<file path="src/rtl/mem_lsu.sv">
// mem_lsu: load/store unit between the datapath and a data memory port.
//
// A request is checked for range and alignment faults in the cycle it is
// presented. A clean request is forwarded to memory in that cycle and its
// lane information is queued in a small in-order FIFO. Responses come back
// in order. Each response pops the FIFO head, which is used to align and
// extend the load data with no added latency. A fault latches its code and
// the block holds in S_EXC_HOLD until a flush. A flush discards the in-flight
// responses by draining them in S_DRAIN.
//
// Ports:
//   clk, resetn              clock, asynchronous active-low reset
//   req_*                    datapath request (valid/ready handshake)
//   resp_valid_o/rd_data_o   load/store completion back to the datapath
//   dmem_req_o .. mask_o     memory request (combinational, one-cycle pulse)
//   dmem_resp_*              memory response (always accepted)
//   flush_i                  pipeline flush
//   exc_valid_i/exc_code_i   upstream exception
//   exc_valid_o/exc_code_o   exception to the pipeline
module mem_lsu #(
    parameter int          DATA_W          = 64,
    parameter logic [63:0] MEM_BASE        = 64'h0000_0000_0001_0000,
    parameter logic [63:0] MEM_LIMIT       = 64'h0000_0000_0001_BFFF,
    parameter int          MAX_OUTSTANDING = 4
) (
    input  logic                clk,
    input  logic                resetn,
    input  logic                req_valid_i,
    input  logic [DATA_W-1:0]   req_addr_i,
    input  logic [1:0]          req_size_i,
    input  logic                req_wr_i,
    input  logic                req_zero_extnd_i,
    input  logic [DATA_W-1:0]   req_wr_data_i,
    output logic                req_ready_o,
    output logic                resp_valid_o,
    output logic [DATA_W-1:0]   resp_rd_data_o,
    output logic                dmem_req_o,
    input  logic                dmem_ready_i,
    output logic [DATA_W-1:0]   dmem_addr_o,
    output logic                dmem_wr_o,
    output logic [DATA_W-1:0]   dmem_wr_data_o,
    output logic [DATA_W/8-1:0] dmem_mask_o,
    input  logic                dmem_resp_valid_i,
    input  logic [DATA_W-1:0]   dmem_resp_data_i,
    output logic                dmem_resp_ready_o,
    input  logic                flush_i,
    input  logic                exc_valid_i,
    input  logic [4:0]          exc_code_i,
    output logic                exc_valid_o,
    output logic [4:0]          exc_code_o
);

    localparam int BW    = DATA_W / 8;
    localparam int OFF_W = $clog2(BW);
    localparam int IDX_W = (MAX_OUTSTANDING > 1) ? $clog2(MAX_OUTSTANDING) : 1;
    localparam int PTR_W = $clog2(MAX_OUTSTANDING) + 1;
    localparam int ENT_W = OFF_W + 4;

    typedef enum logic [1:0] {
        S_RUN      = 2'd0,
        S_EXC_HOLD = 2'd1,
        S_DRAIN    = 2'd2
    } state_t;

    state_t                 state_r, state_nxt_s;
    logic [PTR_W-1:0]       drain_cnt_r, drain_cnt_nxt_s;
    logic [4:0]             exc_code_r, exc_code_nxt_s;
    logic [PTR_W-1:0]       wr_ptr_r, rd_ptr_r;
    logic [ENT_W-1:0]       fifo_mem_r [MAX_OUTSTANDING];

    logic                   fifo_empty_s, fifo_full_s;
    logic [PTR_W-1:0]       fifo_cnt_s, flush_cnt_s;
    logic                   ready_s, qual_s, oob_s, mis_s, fault_s;
    logic                   push_s, pop_s;
    logic [4:0]             run_code_s;
    logic [ENT_W-1:0]       push_ent_s, head_ent_s;
    logic [DATA_W-1:0]      load_data_s;

    // FIFO slot index; with a single slot only the wrap bit toggles.
    function automatic logic [IDX_W-1:0] idx_f(input logic [PTR_W-1:0] p);
        if (MAX_OUTSTANDING == 1) begin
            idx_f = {IDX_W{1'b0}};
        end else begin
            idx_f = p[IDX_W-1:0];
        end
    endfunction

    function automatic logic misalign_f(input logic [2:0] lo, input logic [1:0] size);
        case (size)
            2'd0:    misalign_f = 1'b0;
            2'd1:    misalign_f = lo[0];
            2'd2:    misalign_f = (lo[1:0] != 2'd0);
            2'd3:    misalign_f = (DATA_W == 32) ? 1'b1 : (lo != 3'd0);
            default: misalign_f = 1'b1;
        endcase
    endfunction

    function automatic logic [BW-1:0] mask_f(input logic [OFF_W-1:0] off, input logic [1:0] size);
        logic [BW-1:0] m;
        case (size)
            2'd0:    m = BW'(4'h1);
            2'd1:    m = BW'(4'h3);
            2'd2:    m = BW'(4'hF);
            2'd3:    m = {BW{1'b1}};
            default: m = {BW{1'b0}};
        endcase
        mask_f = m << off;
    endfunction

    // Store data is replicated across all lanes of its size, so the lane
    // selected by the byte mask always carries it without a shift.
    function automatic logic [DATA_W-1:0] repl_f(input logic [DATA_W-1:0] d, input logic [1:0] size);
        case (size)
            2'd0:    repl_f = {BW{d[7:0]}};
            2'd1:    repl_f = {(BW/2){d[15:0]}};
            2'd2:    repl_f = {(BW/4){d[31:0]}};
            2'd3:    repl_f = d;
            default: repl_f = {DATA_W{1'b0}};
        endcase
    endfunction

    // Extract the sized field at the byte offset and extend it. The field
    // mask avoids zero-width replications when DATA_W is 32.
    function automatic logic [DATA_W-1:0] extract_f(input logic [DATA_W-1:0] d,
                                                    input logic [OFF_W-1:0] off,
                                                    input logic [1:0] size,
                                                    input logic zext);
        logic [DATA_W-1:0] sh, fm;
        logic              sgn;
        sh = d >> {off, 3'b000};
        case (size)
            2'd0: begin fm = DATA_W'(8'hFF);          sgn = sh[7];  end
            2'd1: begin fm = DATA_W'(16'hFFFF);       sgn = sh[15]; end
            2'd2: begin fm = DATA_W'(32'hFFFF_FFFF);  sgn = sh[31]; end
            2'd3: begin fm = {DATA_W{1'b1}};          sgn = 1'b0;   end
            default: begin fm = {DATA_W{1'b0}};       sgn = 1'b0;   end
        endcase
        extract_f = (sh & fm) | ({DATA_W{sgn & ~zext}} & ~fm);
    endfunction

    // FIFO status and request qualification.
    always_comb begin
        fifo_empty_s = (wr_ptr_r == rd_ptr_r);
        fifo_full_s  = (wr_ptr_r[PTR_W-1] != rd_ptr_r[PTR_W-1]) &&
                       (idx_f(wr_ptr_r) == idx_f(rd_ptr_r));
        fifo_cnt_s   = wr_ptr_r - rd_ptr_r;
        ready_s      = resetn & (state_r == S_RUN) & dmem_ready_i & ~fifo_full_s;
        qual_s       = req_valid_i & ready_s & ~flush_i;
        oob_s        = qual_s & ((req_addr_i < DATA_W'(MEM_BASE)) ||
                                 (req_addr_i > DATA_W'(MEM_LIMIT)));
        mis_s        = qual_s & misalign_f(req_addr_i[2:0], req_size_i);
        fault_s      = resetn & (exc_valid_i | oob_s | mis_s);
        push_s       = qual_s & ~fault_s;
        pop_s        = resetn & dmem_resp_valid_i & ~fifo_empty_s;
        flush_cnt_s  = fifo_cnt_s - PTR_W'(pop_s);
        if (exc_valid_i) begin
            run_code_s = exc_code_i;
        end else if (oob_s) begin
            run_code_s = req_wr_i ? 5'd7 : 5'd5;
        end else if (mis_s) begin
            run_code_s = req_wr_i ? 5'd6 : 5'd4;
        end else begin
            run_code_s = 5'd0;
        end
        push_ent_s   = {req_addr_i[OFF_W-1:0], req_size_i, req_zero_extnd_i, req_wr_i};
        head_ent_s   = fifo_mem_r[idx_f(rd_ptr_r)];
        load_data_s  = extract_f(dmem_resp_data_i, head_ent_s[ENT_W-1:4],
                                 head_ent_s[3:2], head_ent_s[1]);
    end

    // Datapath-facing and memory-facing outputs.
    always_comb begin
        req_ready_o       = ready_s;
        dmem_resp_ready_o = 1'b1;
        dmem_req_o        = push_s;
        dmem_addr_o       = push_s ? req_addr_i : {DATA_W{1'b0}};
        dmem_wr_o         = push_s & req_wr_i;
        if (push_s && req_wr_i) begin
            dmem_wr_data_o = repl_f(req_wr_data_i, req_size_i);
            dmem_mask_o    = mask_f(req_addr_i[OFF_W-1:0], req_size_i);
        end else begin
            dmem_wr_data_o = {DATA_W{1'b0}};
            dmem_mask_o    = {BW{1'b0}};
        end
        resp_valid_o = pop_s & (state_r == S_RUN) & ~flush_i;
        if (resp_valid_o && !head_ent_s[0]) begin
            resp_rd_data_o = load_data_s;
        end else begin
            resp_rd_data_o = {DATA_W{1'b0}};
        end
        case (state_r)
            S_RUN: begin
                exc_valid_o = fault_s;
                exc_code_o  = fault_s ? run_code_s : 5'd0;
            end
            S_EXC_HOLD: begin
                exc_valid_o = resetn;
                exc_code_o  = resetn ? exc_code_r : 5'd0;
            end
            default: begin
                exc_valid_o = 1'b0;
                exc_code_o  = 5'd0;
            end
        endcase
    end

    // Next-state, drain counter and latched exception code.
    always_comb begin
        state_nxt_s     = state_r;
        drain_cnt_nxt_s = drain_cnt_r;
        exc_code_nxt_s  = exc_code_r;
        case (state_r)
            S_RUN: begin
                if (flush_i) begin
                    drain_cnt_nxt_s = flush_cnt_s;
                    state_nxt_s     = (flush_cnt_s != {PTR_W{1'b0}}) ? S_DRAIN : S_RUN;
                end else if (fault_s) begin
                    exc_code_nxt_s  = run_code_s;
                    state_nxt_s     = S_EXC_HOLD;
                end else begin
                    state_nxt_s     = S_RUN;
                end
            end
            S_EXC_HOLD: begin
                if (flush_i) begin
                    drain_cnt_nxt_s = flush_cnt_s;
                    state_nxt_s     = (flush_cnt_s != {PTR_W{1'b0}}) ? S_DRAIN : S_RUN;
                end else begin
                    state_nxt_s     = S_EXC_HOLD;
                end
            end
            S_DRAIN: begin
                if (flush_i) begin
                    drain_cnt_nxt_s = flush_cnt_s;
                    state_nxt_s     = (flush_cnt_s != {PTR_W{1'b0}}) ? S_DRAIN : S_RUN;
                end else if (pop_s) begin
                    drain_cnt_nxt_s = drain_cnt_r - PTR_W'(1'b1);
                    state_nxt_s     = (drain_cnt_r <= PTR_W'(1'b1)) ? S_RUN : S_DRAIN;
                end else begin
                    state_nxt_s     = S_DRAIN;
                end
            end
            default: begin
                state_nxt_s     = S_RUN;
                drain_cnt_nxt_s = {PTR_W{1'b0}};
            end
        endcase
    end

    // State, drain counter and exception code registers.
    always_ff @(posedge clk or negedge resetn) begin
        if (!resetn) begin
            state_r     <= S_RUN;
            drain_cnt_r <= {PTR_W{1'b0}};
            exc_code_r  <= 5'd0;
        end else begin
            state_r     <= state_nxt_s;
            drain_cnt_r <= drain_cnt_nxt_s;
            exc_code_r  <= exc_code_nxt_s;
        end
    end

    // Pending-request FIFO storage and pointers.
    always_ff @(posedge clk or negedge resetn) begin
        if (!resetn) begin
            wr_ptr_r <= {PTR_W{1'b0}};
            rd_ptr_r <= {PTR_W{1'b0}};
            for (int i = 0; i < MAX_OUTSTANDING; i++) begin
                fifo_mem_r[i] <= {ENT_W{1'b0}};
            end
        end else begin
            if (push_s) begin
                fifo_mem_r[idx_f(wr_ptr_r)] <= push_ent_s;
                wr_ptr_r                    <= wr_ptr_r + PTR_W'(1'b1);
            end
            if (pop_s) begin
                rd_ptr_r <= rd_ptr_r + PTR_W'(1'b1);
            end
        end
    end

endmodule
</file>
<file path="config.mk">
export PLATFORM = ihp-sg13g2
export DESIGN_NAME = mem_lsu
export DESIGN_NICKNAME = d
export VERILOG_FILES = /design/src/rtl/mem_lsu.sv
export SDC_FILE = /design/constraint.sdc
export NUM_CORES = 1
export LEC_CHECK = 0
export BUFFER_PORTS_ARGS = -buffer_cell sg13g2_buf_4
export CAP_MARGIN = 20
export CORE_ASPECT_RATIO = 1.5
export CORE_MARGIN = 22
export CORE_UTILIZATION = 30
export CTS_CLUSTER_DIAMETER = 120
export DETAILED_ROUTE_END_ITERATION = 10
export GPL_TIMING_DRIVEN = 0
export PLACE_DENSITY = 0.64
export SYNTH_ARGS = -nofsm -noshare
export SYNTH_HDL_FRONTEND = slang
export SYNTH_SLANG_ARGS = --single-unit
</file>
<file path="constraint.sdc">
create_clock -name clk -period 3.05 [get_ports clk]
set_clock_uncertainty 0.05 [all_clocks]
set_input_delay 0.305 -clock clk [delete_from_list [all_inputs] [get_ports clk]]
set_output_delay 0.305 -clock clk [all_outputs]
set_load 0.005 [all_outputs]
</file>
# == After elaboration in Yosys (flattened, before gate mapping) ==
# Cells that the tools add are included.
# classes
n_mul,0
order_cmp,6
n_reduce_logical,15
shift,2
mux,37
add_sub_neg,5
bitwise_logic,28
div,0
n_eq_ne,13
# ops
op,n
case mux 64 bit (4 select lines),2
two-way mux 64 bit,3
AND 64 bit,2
"> comparator 64 x 17 -> 1 bit, second input constant",1
"< comparator 64 x 17 -> 1 bit, second input constant",1
NOT 64 bit,1
OR 64 bit,1
right shift 64 x 6 -> 64 bit,1
case mux 8 bit (4 select lines),1
bitwise mux 28 bit,1
two-way mux 7 bit,3
two-way mux 2 bit,8
two-way mux 8 bit,2
AND 1 bit,15
two-way mux 3 bit,5
two-way mux 5 bit,3
binary-select mux 7 bit (select 2 bit),1
demux 7 bit (select 2 bit),1
"equality test 2 bit, second input constant",5
case mux 5 bit (2 select lines),1
case mux 1 bit (4 select lines),2
<< shifter 8 x 3 -> 8 bit,1
"adder 3 x 1 -> 3 bit, second input constant",2
"equality test 2 x 1 -> 1 bit, second input constant",3
27 further kinds,40
# totals
reg_bits,44
word_cells,115
latch_bits,0
mem_bits_ro,0
memories,0
ramBits,0

# == Longest topological paths before layout ==
# Gate-level depths: netlist of the first run.
# logic_depth
depth_word,16
mapped_depth,12
mapped_depth_nobuf,7

# == Worst setup path before layout of the first run ==
# OpenSTA, ideal clock, no wires.
# synth_timing
path_kind,in2out
startpoint,in req_addr_i[47]
endpoint,out dmem_addr_o[10]
arrival_ns,1.557
slack_ns,1.138
path_buffers,4
path_stages,11
cell_sequence,or4_1 -> nor4_1 -> and4_1 -> nand3_1 -> buf_2 -> a21o_1 -> buf_4 -> a21oi_1 -> buf_4 -> buf_8 -> and2_1
# synth_between
elab_chain_len,9
elab_cells_between_ends,10
cone_classes,2 x order compare; 1 x mux; 6 x bitwise; 1 x reduce/logical
# synth_lines
element,line_no,text
"start, declared",29,"input logic [DATA_W-1:0] req_addr_i,"
< comparator 64 x 17 -> 1 bit or > comparator 64 x 17 -> 1 bit (tied branches),"149, 150",
logical OR 1 bit (*),149,oob_s = qual_s & ((req_addr_i < DATA_W'(MEM_BASE)) ||
AND 1 bit (*),149,
OR 1 bit (*) (2 in a row),152,fault_s = resetn & (exc_valid_i | oob_s | mis_s);
AND 1 bit (*),152,
NOT 1 bit (*),153,push_s = qual_s & ~fault_s;
AND 1 bit (*),153,
net dmem_req_o,37,"output logic dmem_req_o,"
two-way mux 64 bit (*),176,dmem_addr_o = push_s ? req_addr_i : {DATA_W{1'b0}};
"end, declared",39,"output logic [DATA_W-1:0] dmem_addr_o,"
# The timed path passes the listed nets; every way through them passes the cells marked *.

# == Worst setup path after layout of the first run ==
# layout_timing
startpoint,in resetn
endpoint,out dmem_wr_data_o[21]
# layout_between
elab_chain_len,13
elab_cells_between_ends,14
cone_classes,1 x mux; 12 x bitwise; 1 x reduce/logical
# layout_lines
element,line_no,text
"start, declared",27,"input logic resetn,"
AND 1 bit (3 in a row),147,ready_s = resetn & (state_r == S_RUN) & dmem_ready_i & ~fifo_full_s;
AND 1 bit (2 in a row),148,qual_s = req_valid_i & ready_s & ~flush_i;
AND 1 bit,149,
OR 1 bit (2 in a row),152,
AND 1 bit,152,
NOT 1 bit,153,
AND 1 bit (*),153,
logical AND 1 bit (*),178,if (push_s && req_wr_i) begin
two-way mux 64 bit (*),178,
"end, declared",41,"output logic [DATA_W-1:0] dmem_wr_data_o,"
# Every way passes the cells marked *; elsewhere a longest branch is shown, timed or not.

==> results of run 1 <==
[metal layers]
metal   wire (um)  global-route usage, %  up-vias  share of wire [%]
Metal5          0                      0        -                  0
Metal4       3170                 0.6229        0                6.0
Metal3      25510                  18.25      364                 48
Metal2      24260                  26.74     4416                 46
Metal1          -                      -     4495                  -
[layout make-up]
| class | instances | area [um2] | area share, % |
|---|---|---|---|
| Clock buffer | 9 | 212.3 | 1.116 |
| Sequential cell | 44 | 2156 | 11.33 |
| Multi-Input combinational cell | 776 | 8571 | 45.04 |
| Inverter | 46 | 250.4 | 1.316 |
| Buffer | 147 | 1461 | 7.675 |
| Timing Repair Buffer | 456 | 6009 | 31.58 |
| Clock inverter | 4 | 21.77 | 0.1144 |
| Tie cell | 48 | 348.4 | 1.831 |
[kinds of logic (layout without fill, tap and decap cells)]
family	count (synthesis)	in the layout	share of synthesized area (%)
multiplexers	118	118	19.61
XOR/XNOR	8	8	0.9326
flip-flops	44	44	17.31
buffers and inverters	193	662	13.74
AND/OR/NAND/NOR	365	365	25.20
other	2	48	0.1166
AO/OA/AOI/OAI	285	285	23.09
[worst max-delay path, delay by kind of cell]
kind                   cells  cell delay, ns
AND/OR/NAND/NOR            4            0.59
buffers and inverters     13            1.62
[worst max-delay path by stage]
stage	start	to	slack, ns	cells past startpoint
after CTS	rd_ptr_r[0]	resp_rd_data_o[30]	0.005	16
after detailed placement	resetn	dmem_wr_data_o[43]	-0.44	18
after global placement	resetn	dmem_wr_data_o[36]	0.49	11
after global routing	resetn	dmem_wr_data_o[21]	0.002	17
after floorplan	req_addr_i[47]	dmem_addr_o[10]	1.14	11
final	resetn	dmem_wr_data_o[21]	0.16	17
[flip-flops by register name, indices dropped and copies added, names as in the netlist]
name	flops
state_r	2
exc_code_r	5
rd_ptr_r	3
wr_ptr_r	3
fifo_mem_r	28
drain_cnt_r	3
[cells in the final DEF (no fill, tap or decap), types with 35 or more instances in the layout]
cell type  Yosys  final
buf_4         14    383
buf_1        104    179
a21oi_1      147    147
mux2_1       102    102
nand2_1       95     95
nor2_1        68     68
o21ai_1       60     60
and2_1        50     50
inv_1         46     50
tielo          1     47
dfrbpq_1      44     44
nand2b_1      35     35
[stage by stage]
step | setup WS [ns] | total power [uW]
floorplan | 1.138 | 2706
global placement | 0.4863 | 3347
detailed placement | -0.4353 | 3507
CTS | 0.005098 | 3895
global route | 0.001699 | 4160
finish | 0.1610 | 3966
[power groups by stage]
stage	combinational [uW]	sequential (uW)	clock, uW
5_1_grt	2850	902	404
3_3_place_gp	2450	901	0
6_report	2690	896	378
2_1_floorplan	1810	895	0
4_1_cts	2620	896	384
3_5_place_dp	2600	902	0
[what timing repair did]
item	in CTS	in global routing
resized for setup	7	13
endpoints found under the setup margin	120	64
pin swaps	1	1
setup buffers	1	2
==> flow_summary_export.csv, run 1 <==
group,metric,value,unit
run_status,status,"completed",
sta,relSlewSlack,87.68,%
min_path,min_to,"exc_code_r[1]",
clock_tree,h-tree-depth,3,
worst_setup_path,critPathMaxStageDelay,0.22,ns
clock_tree,cts_buffer_depth,2,
worst_setup_path,r2r-end,"fifo_mem_r[5]",
sta,max_freq,0.3461,GHz
worst_setup_path,worstPathArrival,2.53,ns
die,row_count,65,
global_routing,grt_pass1_wl,75.07,mm
cells_and_area,syn_to_final_growth,52.82,%
worst_setup_path,cp.required,2.69,ns
global_routing,grt_pass1_vias,9251,
power_and_ir_drop,vdd_ir_drop_max,0.003539,V
die,fp.dieH,293.5,um
synth,synthDistinctLibCells,39,
route,drt_pre_antenna_iters,5,
worst_setup_path,worstPathCellList,"buf_4, buf_4, buf_4, buf_1, buf_1, and2_1, buf_2, nand4_1, or4_1, buf_4, buf_1, buf_4, buf_2, buf_4, buf_1, nor2_1, buf_4",
run,maxCapViolations,0,
min_path,hold_path_class,"flip-flop to flip-flop",
global_routing,grt_start_max_net_pins,9,
clock_tree,cts_buffers,9,
cells_and_area,fin_cells,1530,
place,place_area,18730,um2
power_and_ir_drop,netSwitchingFraction,39.64,%
clock_tree,ctsHoldBuffers,0,
cells_and_area,diodes,0,
worst_setup_path,worst_setup_path_end_kind,"output port",
route,vias,9275,
global_routing,grt.total_usage,11.15,%
power_and_ir_drop,powerDensity,208.4,nW/um2
sta,slew_violations,0,
worst_setup_path,r2r_setup_slack,0.90,ns
die,core,40810,um2
route,vias_per_cell,6.062,
power_and_ir_drop,p_seq_share,22.6,%
global_routing,antenna_found_initial,0,
worst_setup_path,r2r_start,"rd_ptr_r[0]",
place,portBuffers,365,
route,drt_iter0_drc,735,
die,dieArea,61740,um2
worst_setup_path,cp_slowest_cell,"or4_1",
worst_setup_path,crit_fanout,8,
cells_and_area,final_util,46.63,%
sta,finalSetupViolations,0,
cells_and_area,fin_nets,1736,
worst_setup_path,reg2reg_depth,14,
synth,ys_seq_area_share,17.31,%
route,route.detailed.drc,0,
synth,syn_inst,1015,
route,drt-wirelength-per-cell,34.60,um
synth,synth_flop_cell,"dfrbpq_1",
clock_tree,path_clk_slew,0.03,ns
power_and_ir_drop,p_clk_share,9.5,%
route,final_antenna_net_count,0,
sta,whs,0.2365,ns
synth,synth.largest_area_cell,"dfrbpq_1",
worst_setup_path,path_common_cell,"buf_4",
sta,worstMarginPinSlew,0.3088,ns
global_routing,gr-total-overflow,0,
clock_tree,clockRootBuffer,"buf_8",
power_and_ir_drop,switchingPower,1572,uW
place,place_inst,1515,
synth,yosys-top-cells-count,"a21oi_1, buf_1, mux2_1",
cells_and_area,final_area,19030,um2
die,start_util,30.52,%
synth,avgSynthCellArea,12.27,um2
die,die_w,210.3,um
die,tapCellCount,0,
min_path,holdPathStages,2,
min_path,min-delay-start,"exc_code_r[1]",
sta,rsz0062_at_grt,"false",
synth,ys_top_cells_by_area,"dfrbpq_1, mux2_1, a21oi_1, buf_1, nand2_1",
synth,yosys_warnings,1,
sta,period_share,94.72,%
place,routabilityCongestion,0.6697,
cells_and_area,n_fill_cell,2558,
place,dpl.hpwl,46.96,mm
synth,syn_area,12450,um2
sta,drv_fanout,0,
clock_tree,cts_tree,"built",
worst_setup_path,path_class,"input pin to output port",
clock_tree,cts.sinks,44,
power_and_ir_drop,pwr-share-comb,67.9,%
sta,hold_viol,0,
route,wl,52.94,mm
clock_tree,clk_latency,0.18,ns
synth,synth_most_common_cell,"a21oi_1",
power_and_ir_drop,power.leakage,1.504,uW
die,ios,419,
worst_setup_path,start_kind,"input pin",
synth,yosysTopAreaCellShare,17.31,%
cells_and_area,drive_above_1_share,30.98,%
power_and_ir_drop,intPower,2392,uW
synth,synth-seq-cells,44,
sta,finalCriticalPeriod,2.889,ns
sta,fin_setup_tns,0,ns
Power figures use the tool's default switching activity.
==> run 2: changes to the inputs <==
Clock period 3.05 ns to 3.1 ns, I/O delays scaled along.
==> flow_summary_export.csv, run 2 (synthesis results as in run 1) <==
group,metric,value,unit
run_status,status,"completed",
cells_and_area,diodes,0,
clock_tree,cts_tree,"built",
worst_setup_path,crit_end,"resp_rd_data_o[21]",
cells_and_area,largestRegisters,"fifo_mem_r: 28 flops, exc_code_r: 5 flops",
cells_and_area,syn_to_final_growth,52.76,%
worst_setup_path,cp_slowest_cell,"mux4_1",
sta,worstMarginPinSlew,0.3085,ns
sta,hold_viol,0,
global_routing,antenna_found_initial,0,
place,place_ws,-0.3953,ns
place,routabilityCongestion,0.6697,
sta,finalCriticalPeriod,2.916,ns
power_and_ir_drop,vdd_ir_drop_max,0.003498,V
route,routed-wl-metal3,25.36,mm
route,vias,9254,
die,fp.dieH,293.5,um
power_and_ir_drop,power.leakage,1.504,uW
clock_tree,cts_buffer_depth,2,
sta,relSlewSlack,87.69,%
worst_setup_path,r2r_start,"rd_ptr_r[0]",
route,route.detailed.drc,0,
sta,slew_violations,0,
worst_setup_path,critPathMaxStageDelay,0.26,ns
global_routing,grt_pass1_wl,75.07,mm
sta,max_freq,0.3430,GHz
sta,finalSetupViolations,0,
clock_tree,h-tree-depth,3,
die,row_count,65,
global_routing,gr-total-overflow,0,
place,portBuffers,365,
cells_and_area,final_util,46.62,%
route,drt-wirelength-per-cell,34.54,um
route,drt_iter0_drc,705,
cells_and_area,layout_common_cells,"buf_4, buf_1, a21oi_1",
worst_setup_path,worstPathCellList,"buf_16, buf_4, mux4_1, buf_4, buf_2, buf_1, buf_2, buf_1, buf_2, buf_1, nor2_1, a21oi_1, a21oi_1, buf_4",
route,vias_per_cell,6.048,
worst_setup_path,path_class,"flip-flop to output port",
cells_and_area,final_common_cell,"buf_4",
power_and_ir_drop,netSwitchingFraction,39.59,%
worst_setup_path,cp.required,2.74,ns
worst_setup_path,crit_fanout,8,
route,final_antenna_net_count,0,
sta,setup_slack,0.1844,ns
worst_setup_path,reg2reg_depth,14,
cells_and_area,fin_nets,1736,
min_path,hold_path_class,"flip-flop to flip-flop",
clock_tree,cts.sinks,44,
worst_setup_path,worst_setup_path_end_kind,"output port",
route,wl_metal4,2.996,mm
clock_tree,cts_buffers,9,
power_and_ir_drop,intPower,2349,uW
route,drt_pre_antenna_iters,4,
route,wl_metal2,24.47,mm
power_and_ir_drop,p_clk_share,9.6,%
clock_tree,path_clk_slew,0.03,ns
power_and_ir_drop,powerDensity,204.5,nW/um2
clock_tree,clockRootBuffer,"buf_8",
global_routing,grt_pass1_vias,9251,
die,die_w,210.3,um
die,ios,419,
global_routing,grt_start_max_net_pins,9,
cells_and_area,drive_above_1_share,30.92,%
power_and_ir_drop,switchingPower,1541,uW
clock_tree,clk_latency,0.18,ns
route,wl,52.85,mm
worst_setup_path,r2r_setup_slack,0.96,ns
run,maxCapViolations,0,
die,start_util,30.52,%
power_and_ir_drop,p_seq_share,22.7,%
power_and_ir_drop,pwr-share-comb,67.8,%
worst_setup_path,startpoint,"rd_ptr_r[0]",
cells_and_area,largest_register_ffs,28,
die,core,40810,um2
worst_setup_path,start_kind,"flip-flop",
cells_and_area,regMostFlops,"fifo_mem_r",
sta,drv_fanout,0,
die,tapCellCount,0,
worst_setup_path,r2r-end,"fifo_mem_r[3]",
sta,period_share,94.05,%
sta,rsz0062_at_grt,"false",
place,dpl.hpwl,46.96,mm
worst_setup_path,worstPathArrival,2.56,ns
die,dieArea,61740,um2
global_routing,grt.total_usage,11.15,%
[run 2: changes by cell type in the layout (fill, tap and decap cells not counted)]
cell   previous run  this run
buf_4           383       382
buf_1           179       180
[run 2: layout make-up]
| cell class | instances | area [um2] |
|---|---|---|
| plain buffers | 147 | 1461 |
| clock buffers | 9 | 212.3 |
| clock inverters | 4 | 21.77 |
| fillers | 2559 | 21780 |
| inverters | 46 | 250.4 |
| multi-input cells | 776 | 8571 |
| flip-flops and latches | 44 | 2156 |
| tie cells | 48 | 348.4 |
| repair buffers | 456 | 6002 |
[run 2: stage by stage]
step	power (uW)	hold WS, ns	std cells	cell area [um2]	setup TNS [ns]
after floorplan	2662	0.2091	1061	12790	0
after global routing	4087	0.2616	1530	19020	0
after global placement	3293	0.2238	1426	18080	0
after CTS	3832	0.2361	1528	18980	0
final	3891	0.2366	1530	19020	0
after detailed placement	3450	0.2268	1515	18730	-13.23
[run 2: per-layer routing]
layer	part of all wire [%]	vias up	GRT usage [%]
Metal5	0.045	-	0
Metal4	5.7	6	0.6229
Metal1	-	4497	-
Metal2	46	4399	26.74
Metal3	48	352	18.25
[run 2: worst max-delay path, delay by kind of cell, from the launching register on]
| kind | cells | cell delay [ns] |
|---|---|---|
| buffers and inverters | 10 | 1.42 |
| multiplexers | 1 | 0.26 |
| AND/OR/NAND/NOR | 1 | 0.25 |
| AO/OA/AOI/OAI | 2 | 0.24 |
| flip-flops | 1 | 0.21 |
[run 2: worst min-delay path by stage]
stage | slack (ns) | from | cells after the start | to
after floorplan | 0.21 | exc_code_r[1] | 2 | exc_code_r[1]
after global placement | 0.22 | exc_code_r[1] | 2 | exc_code_r[1]
after detailed placement | 0.23 | exc_code_r[1] | 2 | exc_code_r[1]
after CTS | 0.24 | exc_code_r[1] | 2 | exc_code_r[1]
after global routing | 0.26 | exc_code_r[1] | 2 | exc_code_r[1]
final | 0.24 | exc_code_r[1] | 2 | exc_code_r[1]
[run 2: power groups by stage]
| stage | logic (uW) | registers, uW | clock network [uW] |
|---|---|---|---|
| finish | 2640 | 881 | 372 |
| global route | 2800 | 887 | 397 |
| CTS | 2570 | 881 | 377 |
| detailed placement | 2560 | 887 | 0 |
| global placement | 2410 | 886 | 0 |
| floorplan | 1780 | 881 | 0 |
[run 2: what timing repair did]
| action | 4_1_cts | 5_1_grt |
|---|---|---|
| hold endpoints to repair | 0 | 0 |
| resized for setup | 7 | 11 |
| hold buffers | 0 | 0 |
| setup buffers | 1 | 2 |
| pin swaps | 1 | 1 |
| setup endpoints to repair | 113 | 48 |
==> run 3: changes to the inputs <==
--- a/config.mk
+++ b/config.mk
@@ -10,9 +10,9 @@
 export CORE_ASPECT_RATIO = 1.5
 export CORE_MARGIN = 22
-export CORE_UTILIZATION = 30
+export CORE_UTILIZATION = 48
 export CTS_CLUSTER_DIAMETER = 120
 export DETAILED_ROUTE_END_ITERATION = 10
 export GPL_TIMING_DRIVEN = 0
-export PLACE_DENSITY = 0.64
+export PLACE_DENSITY = 0.91
 export SYNTH_ARGS = -nofsm -noshare
 export SYNTH_HDL_FRONTEND = slang
==> constraint.sdc (replaced) <==
create_clock -name clk -period 3.1 [get_ports clk]
set_clock_uncertainty 0.05 [all_clocks]
set_input_delay 0.31 -clock clk [delete_from_list [all_inputs] [get_ports clk]]
set_output_delay 0.31 -clock clk [all_outputs]
set_load 0.05 [all_outputs]
==> flow_summary_export.csv, run 3 (synthesis results as in run 1) <==
group,metric,value,unit
run_status,status,"completed",
worst_setup_path,critPathMaxStageDelay,0.27,ns
route,final_antenna_net_count,0,
place,place_area,18730,um2
worst_setup_path,cp_slowest_cell,"mux4_1",
clock_tree,path_clk_slew,0.03,ns
cells_and_area,final_common_cell,"buf_4",
place,portBuffers,365,
worst_setup_path,critPathBufInv,10,
global_routing,grt_pass1_wl,73.71,mm
cells_and_area,syn_to_final_growth,52.50,%
route,drt_pre_antenna_iters,5,
run,maxCapViolations,0,
place,place_ws,-0.1591,ns
sta,setup_slack,0.1222,ns
die,die_w,175.5,um
clock_tree,ctsHoldBuffers,0,
worst_setup_path,r2r-end,"fifo_mem_r[6]",
place,routabilityCongestion,0.7297,
cells_and_area,largestRegisters,"fifo_mem_r: 28 flops, exc_code_r: 5 flops",
sta,period_share,96.06,%
global_routing,antenna_found_initial,0,
cells_and_area,layout_common_cells,"buf_4, buf_1, a21oi_1",
cells_and_area,final_area,18990,um2
min_path,holdPathStages,2,
sta,slew_violations,0,
route,route.detailed.drc,0,
sta,finalSetupViolations,0,
place,place_inst,1515,
power_and_ir_drop,powerDensity,208.2,nW/um2
worst_setup_path,worstPathCellList,"buf_16, buf_4, mux4_1, buf_8, buf_16, buf_1, mux2_2, mux4_1, and2_1, buf_4, buf_2, a21oi_2, buf_8, buf_2, a21oi_1, buf_4",
route,wl_metal4,6.219,mm
global_routing,grt_start_max_net_pins,9,
global_routing,grt_pass1_vias,8957,
worst_setup_path,r2r_setup_slack,0.93,ns
worst_setup_path,r2r_start,"rd_ptr_r[0]",
worst_setup_path,path_common_cell,"buf_4",
sta,max_freq,0.3358,GHz
route,drt-wirelength-per-cell,34.15,um
clock_tree,h-tree-depth,3,
global_routing,gr-total-overflow,0,
sta,rsz0062_at_grt,"false",
clock_tree,cts_tree,"built",
sta,whs,0.2325,ns
cells_and_area,fin_cells,1528,
sta,worstMarginPinSlew,0.2975,ns
route,drt_iter0_drc,856,
worst_setup_path,cp.required,2.74,ns
power_and_ir_drop,power.leakage,0.5928,uW
route,vias_per_cell,6.289,
route,wl_metal2,22.60,mm
clock_tree,cts_buffer_depth,2,
worst_setup_path,crit_family,"buffers and inverters",
route,vias,9610,
clock_tree,clk_latency,0.18,ns
route,wl,52.18,mm
cells_and_area,fin_nets,1734,
die,ios,419,
sta,relSlewSlack,88.14,%
worst_setup_path,start_kind,"flip-flop",
cells_and_area,largest_register_ffs,28,
die,core,25760,um2
cells_and_area,n_fill_cell,1253,
sta,finalCriticalPeriod,2.978,ns
min_path,min-delay-start,"exc_code_r[1]",
cells_and_area,drive_above_1_share,30.50,%
worst_setup_path,path_class,"flip-flop to output port",
place,dpl.hpwl,46.52,mm
clock_tree,cts_buffers,9,
worst_setup_path,reg2reg_depth,14,
min_path,min_to,"exc_code_r[1]",
cells_and_area,final_util,73.73,%
die,start_util,48.34,%
worst_setup_path,worstPathArrival,2.62,ns
die,tapCellCount,0,
cells_and_area,diodes,0,
cells_and_area,regMostFlops,"fifo_mem_r",
power_and_ir_drop,vdd_ir_drop_max,0.004740,V
die,row_count,52,
sta,hold_viol,0,
sta,drv_fanout,0,
route,routed-wl-metal3,23.26,mm
global_routing,grt.total_usage,16.22,%
worst_setup_path,crit_fanout,8,
die,dieArea,42340,um2
min_path,hold_path_class,"flip-flop to flip-flop",
die,fp.dieH,241.3,um
worst_setup_path,worst_setup_path_end_kind,"output port",
clock_tree,cts.sinks,44,
clock_tree,clockRootBuffer,"buf_8",
-- run 3: changes by cell type in the layout (fill, tap and decap cells not counted), sizes merged --
cell,delta
buf,-2
-- run 3: per-layer routing --
layer	up-vias	GRT usage (%)	part of all wire, %
Metal3	683	24.11	45
Metal2	4407	39.78	43
Metal1	4500	-	-
Metal4	20	3.219	12
Metal5	-	0	0.20
-- run 3: cell type report --
type                    count  area [um2]  area share (%)
clock inverters             4       21.77          0.1147
plain buffers             147        1461           7.692
multi-input cells         776        8571           45.14
clock buffers               9       212.3           1.118
tie cells                  48       348.4           1.835
inverters                  46       250.4           1.319
repair buffers            454        5969           31.44
flip-flops and latches     44        2156           11.35
-- run 3: timing repair --
item | in CTS | in global routing
endpoints found under the setup margin | 64 | 52
gates resized for setup | 5 | 5
pin swaps | 1 | 0
setup buffers | 1 | 0
cloned | 0 | 0
-- run 3: how the worst max path moves through the flow --
stage | start | to | cells after the start | slack, ns
finish | rd_ptr_r[0] | resp_rd_data_o[31] | 16 | 0.12
global route | rd_ptr_r[0] | resp_rd_data_o[31] | 16 | 0.02
CTS | rd_ptr_r[0] | resp_rd_data_o[31] | 16 | 0.02
detailed placement | resetn | dmem_wr_data_o[43] | 17 | -0.16
global placement | resetn | dmem_wr_data_o[36] | 11 | 0.60
floorplan | req_addr_i[47] | dmem_mask_o[5] | 9 | 0.72
-- run 3: power by group --
group / internal (uW) / switching, uW
combinational: 1270 / 1430
clock: 217 / 148
sequential: 851 / 33.5
total: 2340 / 1610
-- run 3: per-stage QoR --
stage / setup TNS (ns) / total power, uW
final: 0 / 3954
after global routing: 0 / 4127
after CTS: 0 / 3887
after detailed placement: -2.356 / 3508
after global placement: 0 / 3311
after floorplan: 0 / 2746
-- run 3: worst register-to-register path: cells and delay by family (launching register included) --
| family | cells | stage delay [ns] |
|---|---|---|
| buf+inv | 7 | 1.01 |
| xor+xnor | 1 | 0.14 |
| compound gates | 3 | 0.32 |
| flops | 1 | 0.21 |
| simple gates | 3 | 0.30 |
